==> src/rtl/mem_bus_arbiter.sv <==
// mem_bus_arbiter: round-robin arbiter sharing one memory port among N_REQ requesters.
// One transaction in flight at a time: IDLE (arbitrate) -> ISSUE (hold request) -> RESP (done).
// Optional mem_ack watchdog is compiled in when the macro ARB_TIMEOUT_EN is defined.
module mem_bus_arbiter #(
  parameter int unsigned N_REQ          = 2,
  parameter int unsigned ADDR_W         = 32,
  parameter int unsigned DATA_W         = 32,
  parameter int unsigned TIMEOUT_CYCLES = 64
) (
  input  logic                      clk,
  input  logic                      reset,
  input  logic [N_REQ-1:0]          req,
  input  logic [N_REQ-1:0]          req_we,
  input  logic [N_REQ*ADDR_W-1:0]   req_addr,
  input  logic [N_REQ*DATA_W-1:0]   req_wdata,
  output logic [N_REQ-1:0]          gnt,
  output logic [N_REQ-1:0]          done,
  output logic [N_REQ-1:0]          err,
  output logic [DATA_W-1:0]         rdata,
  output logic                      mem_req,
  output logic                      mem_we,
  output logic [ADDR_W-1:0]         mem_addr,
  output logic [DATA_W-1:0]         mem_wdata,
  input  logic                      mem_ack,
  input  logic [DATA_W-1:0]         mem_rdata,
  output logic                      busy
);

  localparam int unsigned PTR_W = $clog2(N_REQ);

  typedef enum logic [1:0] {StIdle, StIssue, StResp} state_e;

  state_e              state_q, state_d;
  logic [PTR_W-1:0]    ptr_q, ptr_d;
  logic [PTR_W-1:0]    owner_q, owner_d;
  logic                we_q, we_d;
  logic [ADDR_W-1:0]   addr_q, addr_d;
  logic [DATA_W-1:0]   wdata_q, wdata_d;
  logic [DATA_W-1:0]   rdata_q, rdata_d;

  logic [PTR_W-1:0]    winner;
  logic                winner_vld;
  logic [PTR_W-1:0]    cand;
  logic                timeout;
  logic                err_flag;

  // Unpack the per-requester address/data buses so they can be indexed by owner
  logic [ADDR_W-1:0] addr_arr  [N_REQ];
  logic [DATA_W-1:0] wdata_arr [N_REQ];
  for (genvar g = 0; g < N_REQ; g++) begin : g_unpack
    assign addr_arr[g]  = req_addr[g*ADDR_W +: ADDR_W];
    assign wdata_arr[g] = req_wdata[g*DATA_W +: DATA_W];
  end

`ifdef ARB_TIMEOUT_EN
  localparam int unsigned CNT_W = ($clog2(TIMEOUT_CYCLES) + 1 > 8) ?
                                  ($clog2(TIMEOUT_CYCLES) + 1) : 8;

  logic [CNT_W-1:0] cnt_q, cnt_d;
  logic             err_q, err_d;

  assign timeout  = (cnt_q == CNT_W'(TIMEOUT_CYCLES - 1));
  assign err_flag = err_q;

  // Watchdog: count ISSUE cycles; err remembers whether ISSUE ended by timeout
  always_comb begin
    cnt_d = cnt_q;
    err_d = err_q;
    if (state_q == StIdle) begin
      cnt_d = '0;
    end else if (state_q == StIssue) begin
      cnt_d = cnt_q + CNT_W'(1);
      err_d = timeout && !mem_ack;
    end
  end

  // Watchdog registers
  always_ff @(posedge clk or posedge reset) begin
    if (reset) begin
      cnt_q <= '0;
      err_q <= 1'b0;
    end else begin
      cnt_q <= cnt_d;
      err_q <= err_d;
    end
  end
`else
  logic unused_timeout_cfg;
  assign unused_timeout_cfg = ^32'(TIMEOUT_CYCLES);
  assign timeout  = 1'b0;
  assign err_flag = 1'b0;
`endif

  // Round-robin search: first set req bit starting at ptr, wrapping modulo N_REQ
  always_comb begin
    winner     = '0;
    winner_vld = 1'b0;
    cand       = '0;
    for (int unsigned i = 0; i < N_REQ; i++) begin
      cand = PTR_W'((32'(ptr_q) + i) % N_REQ);
      if (!winner_vld && req[cand]) begin
        winner     = cand;
        winner_vld = 1'b1;
      end
    end
  end

  // FSM next state, transaction latching and all requester/memory-side strobes
  always_comb begin
    state_d = state_q;
    ptr_d   = ptr_q;
    owner_d = owner_q;
    we_d    = we_q;
    addr_d  = addr_q;
    wdata_d = wdata_q;
    rdata_d = rdata_q;
    gnt     = '0;
    done    = '0;
    err     = '0;
    mem_req = 1'b0;
    unique case (state_q)
      StIdle: begin
        if (winner_vld) begin
          owner_d = winner;
          we_d    = req_we[winner];
          addr_d  = addr_arr[winner];
          wdata_d = wdata_arr[winner];
          state_d = StIssue;
        end
      end
      StIssue: begin
        mem_req      = 1'b1;
        gnt[owner_q] = 1'b1;
        // A real ack beats a simultaneous timeout
        if (mem_ack) begin
          rdata_d = mem_rdata;
          state_d = StResp;
        end else if (timeout) begin
          rdata_d = DATA_W'(32'hDEAD_BEEF);
          state_d = StResp;
        end
      end
      StResp: begin
        gnt[owner_q]  = 1'b1;
        done[owner_q] = 1'b1;
        err[owner_q]  = err_flag;
        ptr_d         = (owner_q == PTR_W'(N_REQ - 1)) ? '0 : owner_q + PTR_W'(1);
        state_d       = StIdle;
      end
      default: state_d = StIdle;
    endcase
  end

  // State and latched-transaction registers
  always_ff @(posedge clk or posedge reset) begin
    if (reset) begin
      state_q <= StIdle;
      ptr_q   <= '0;
      owner_q <= '0;
      we_q    <= 1'b0;
      addr_q  <= '0;
      wdata_q <= '0;
      rdata_q <= '0;
    end else begin
      state_q <= state_d;
      ptr_q   <= ptr_d;
      owner_q <= owner_d;
      we_q    <= we_d;
      addr_q  <= addr_d;
      wdata_q <= wdata_d;
      rdata_q <= rdata_d;
    end
  end

  assign mem_we    = we_q;
  assign mem_addr  = addr_q;
  assign mem_wdata = wdata_q;
  assign rdata     = rdata_q;
  assign busy      = (state_q != StIdle);

endmodule

==> config.mk <==
export PLATFORM = asap7
export DESIGN_NAME = mem_bus_arbiter
export DESIGN_NICKNAME = d
export VERILOG_FILES = /design/src/rtl/mem_bus_arbiter.sv
export SDC_FILE = /design/constraint.sdc
export NUM_CORES = 1
export LEC_CHECK = 0
export BUFFER_PORTS_ARGS = -buffer_cell BUFx4_ASAP7_75t_R
export CAP_MARGIN = 20
export CORE_UTILIZATION = 51
export CORNER = BC
export CTS_CLUSTER_SIZE = 14
export DETAILED_ROUTE_END_ITERATION = 16
export PLACE_DENSITY_LB_ADDON = 0.2
export SKIP_LAST_GASP = 1
export SLEW_MARGIN = 20
export SYNTH_ARGS = -nofsm -noshare
export SYNTH_HDL_FRONTEND = slang
export SYNTH_SLANG_ARGS = --single-unit
==> constraint.sdc <==
# times in ps, capacitances in fF
create_clock -name clk -period 230 [get_ports clk]
set_input_delay 11.5 -clock clk [delete_from_list [all_inputs] [get_ports clk]]
set_output_delay 11.5 -clock clk [all_outputs]
set_load 0.5 [all_outputs]
Yosys cells after proc, flatten, opt, wreduce, memory -nomap -nowiden
Index checks and enable logic that the tools add are counted.

Flip-flop bits (word level): 101. Output and inout bits: 105. Logic and storage cells: 55.

$add $sub $neg: 2. $lt $le $gt $ge: 6. Equality and inequality tests: 4. Mux-type cells: 26. Bitwise gates (word level): 1. Reduce and logical (&&, ||, !) cells: 9.

Operator list (number): $mux W32 (7); $mux W1 (13); $lt A1 B2 Y1 const B (4); $mux W2 (4); $reduce_and A2 Y1 (3); $ne A2 B2 Y1 const B (2); $pmux W2 S2 (1); $add A1 B1 Y1 const B (2); $eq A2 B1 Y1 const B (1); $eq A2 B2 Y1 const B (1); $ge A2 B2 Y1 const B (1); $logic_and A1 B1 Y1 (2); $logic_not A2 Y1 (1); $not A1 Y2 (1); $reduce_bool A2 Y1 (1); $reduce_or A2 Y1 (1); $demux W1 S1 (1); $ge A1 B1 Y1 const B (1); $logic_not A1 Y1 (1).

Longest topological paths before layout
Word-level depth: 10. Gate-level depth with buffers: 6. Depth with buffers taken out: 3.

Least setup slack after synthesis
No wires, ideal clock.

Path type: register -> register. Start: reg state_q[1]. End: reg wdata_q[16] (netlist: mem_wdata[16]). Arrival time: 148.9 ps. Slack: 65.7 ps. Stages on the path, launching flop included: 6. Path buffers: 2. Period minus slack after synthesis: 164.3 ps. Cells stage by stage: DFFASRHQNx1 OA211x2 BUFx6f BUFx4f OA21x2 AOI22x1.

Cells in the longest elaborated chain, start to end: 2.

Ends and longest elaborated chain: start, declared (line 33) `state_e state_q, state_d;`; start signal, assigned (line 157) `state_q <= StIdle;`; start signal, assigned (line 165) `state_q <= state_d;`; $logic_not A2 Y1 (line 121) `unique case (state_q)`; $reduce_and A2 Y1 (no source line); end signal, assigned (line 170) `wdata_q <= wdata_d;`; end, declared (line 38) `logic [DATA_W-1:0] wdata_q, wdata_d;`.

No other way between the ends. A chain may end at the register's enable or synchronous reset.

Worst setup path in the final report
Start: reg state_q[0]. End: out gnt[1].

Cells in the longest elaborated chain, start to end: 3. Elaborated cells on any way between the ends: 4. Those cells by class: 2 x eq/ne; 1 x mux; 1 x reduce/logical.

Ends and longest elaborated chain: $eq A2 B1 Y1 or $eq A2 B2 Y1 (tied branches) (line 121); $reduce_or A2 Y1 (no source line) *; $mux W2 *; end, declared (line 16) `output logic [N_REQ-1:0] gnt,`.

Every way passes the cells marked *; elsewhere a longest branch is shown, timed or not.

==> impl_metrics.toml <==
[status]
status = "finished clean"

[timing]
fin_crit_ps = 222.3
tightest_slew_ps = 169.1
finalHoldViolCount = 0
fin_worst_skew_ps = 3.600
fmax_mhz = 4498
slew-limit-headroom_pct = 47.16
setup_violations = 0
fin_crit_sh_pct = 96.66
setup-tns-final_ps = 0
slew_violations = 0
rsz0062_at_grt = "false"

[routing]
wire_per_inst_um = 1.875
m3_length_mm = 1.174
wl_m2_um = 751
drt_first_pass_iters = 4
highest_layer = "M5"
drc = 0
viasPerCell = 6.300
vias = 8436
routed_wl_mm = 2.511
m4WireLength_um = 396
drtAntennaViolNets = 0
first_iter_violations = 208

[clock_tree]
cts_setup_buffers = 0
htreeDepth = 3
cts.sinks = 101
clkSlewWorstSetupHoldPaths_ps = 23
root_buffer = "BUFx4"
cts_tree = "built"
cts_buffers = 9
cts_max_path_buffers = 2
clk_latency_ps = 49

[power]
p_leak_nw = 73.75
irDropWorstVdd_mv = 8.118
p_per_area_nw_per_um2 = 31740

[yosys]
synth_cells = 669
synth_top_flop_cell = "DFFASRHQNx1"
synth_area_leaders = "DFFASRHQNx1 44%, OA21x2 12%, AOI22x1 11%, INVx1 8.5%, AO21x1 6.7%"
synth-seq-area-share_pct = 44.37
synth.avg_cell_area_um2 = 0.1290
netlist_area_um2 = 86.30
synth_most_common_cell = "INVx1"
yosysTopAreaCellShare_pct = 44.37
yosysWarnings = 1
synth_top_area_cell = "DFFASRHQNx1"
ys_ff_latch = 101
ys_async_sr_fraction_pct = 100.0
synthTopCellsByCount = "167 x INVx1, 101 x DFFASRHQNx1, 98 x OA21x2"
synth_cell_type_count = 22

[grt]
grt_use_total_pct = 13.28
grt_max_degree = 102
grt_pass1_vias = 7981
grt_pass1_wl_mm = 3.870
grt_overflow_total = 0

[floorplan]
core.rowCount = 47
dieArea_um2 = 225.2
initial_core_util_pct = 52.47
ioPinCount = 272
dieWidth_um = 15.01
dieHeight_um = 15.01
core_um2 = 164.5

[worst_setup_path]
critPathMaxFanout = 35
required_ps = 219
path_class = "reg -> out"
cp-end-kind = "primary output"
worst_r2r_path_depth = 5
crit_start = "state_q[0]"
regToRegStartpoint = "state_q[0]"
reg2reg_slack_ps = 14
arrival_ps = 211
startpoint_type = "flop"
rr_endpoint = "mem_addr[28]"

[placement]
io_buffers = 269
post-dp-hpwl_mm = 1.586
place.gp.congestion = 0.5847

[finish]
nets = 1407
area_growth_pct = 58.27
final_util_pct = 83.05
drive_above_1_share_pct = 51.41
antennaDiodeCount = 0

[worst_hold_path]
hp-start = "mem_ack"
hold_depth = 3
holdCritPathClass = "in -> reg"
min_to = "state_q[1]"

[job]
cap_violations = 0
==> area by class of cell <==
cell class	instances	area (um^2)
clock buffer	11	1.385
fill	692	27.88
timing repair buffer	517	46.17
clock inverter	5	0.4666
inverter	168	7.377
tap	94	2.741
multi-input combinational	340	35.65
tie	103	4.505
sequential	101	38.29
==> metrics by stage <==
| stage | hold WS (ps) | worst slack (ps) | cell area, um^2 | std cells | power (mW) |
|---|---|---|---|---|---|
| final | 4.318 | 7.680 | 136.6 | 1339 | 4.336 |
| after detailed placement | 38.34 | 39.17 | 117.9 | 1093 | 3.562 |
| after CTS | -0.8531 | 2.311 | 136.0 | 1332 | 4.301 |
| after global placement | 38.05 | 41.77 | 117.9 | 1093 | 3.542 |
| after global routing | 2.138 | 0.3380 | 136.6 | 1339 | 4.471 |
| after floorplan | 22.60 | 33.00 | 90.72 | 770 | 2.763 |
==> cells in the final DEF (no fill, tap or decap), drive strengths merged <==
master	netlist	layout
NOR2	1	1
AOI22	65	65
XOR2	1	1
DFFASRHQN	101	101
BUF	58	528
TIEHI	1	101
OA21	98	98
OR4	32	32
NAND2	66	66
TIELO	1	2
AND2	5	5
INV	168	173
AO32	1	1
AO21	66	66
AND3	3	3
OAI21	1	1
OA211	1	1
==> how the worst max path moves through the flow <==
stage                         to  slack (ps)
detailed placement  mem_wdata[3]          39
floorplan            mem_addr[0]          33
CTS                       gnt[1]           2
finish                    gnt[1]           8
global placement    mem_wdata[5]          42
global route              gnt[1]         0.3
==> report_power, final <==
group	internal (mW)	leakage [nW]	total, mW	switching (mW)
clock	0.169	1.50	0.410	0.241
sequential	1.19	12.3	1.42	0.224
combinational	1.51	59.9	2.51	1.00
total	2.87	73.7	4.34	1.47
==> state kept, by name, summed over array words and instances (netlist names) <==
register,cells
owner_q,1
rdata,32
ptr_q,1
state_q,2
mem_we,1
mem_wdata,32
mem_addr,32
==> critical path, cell delays in order, from the launching register on <==
cell and delay [ps]:
DFFASRHQNx1 56, BUFx4f 30, XOR2x2 35, AND2x2 15
BUFx4 17
==> routing by layer <==
metal / vias to the layer above / GRT usage, %
M1: 3188 / -
M2: 4339 / 27.72
M3: 733 / 25.84
M4: 176 / 6.228
M5: 0 / 5.954
M6: 0 / 0
M7: - / 0
==> logic make-up (layout without fill, tap and decap cells) <==
| kind of cell | Yosys count | in the layout | synth area share, % |
|---|---|---|---|
| AO/OA/AOI/OAI | 232 | 232 | 29.67 |
| AND/OR/NAND/NOR | 107 | 107 | 11.45 |
| other | 2 | 103 | 0.1014 |
| XOR/XNOR | 1 | 1 | 0.1858 |
| flip-flops | 101 | 101 | 44.37 |
| buffers and inverters | 226 | 701 | 14.23 |
==> timing repair <==
action | CTS | global route
setup endpoints to repair | 0 | 2
gates resized for setup | 0 | 2
hold buffers | 223 | 7
endpoints found under the hold margin | 120 | 10
No activity file was read; power rests on OpenSTA's default activity.
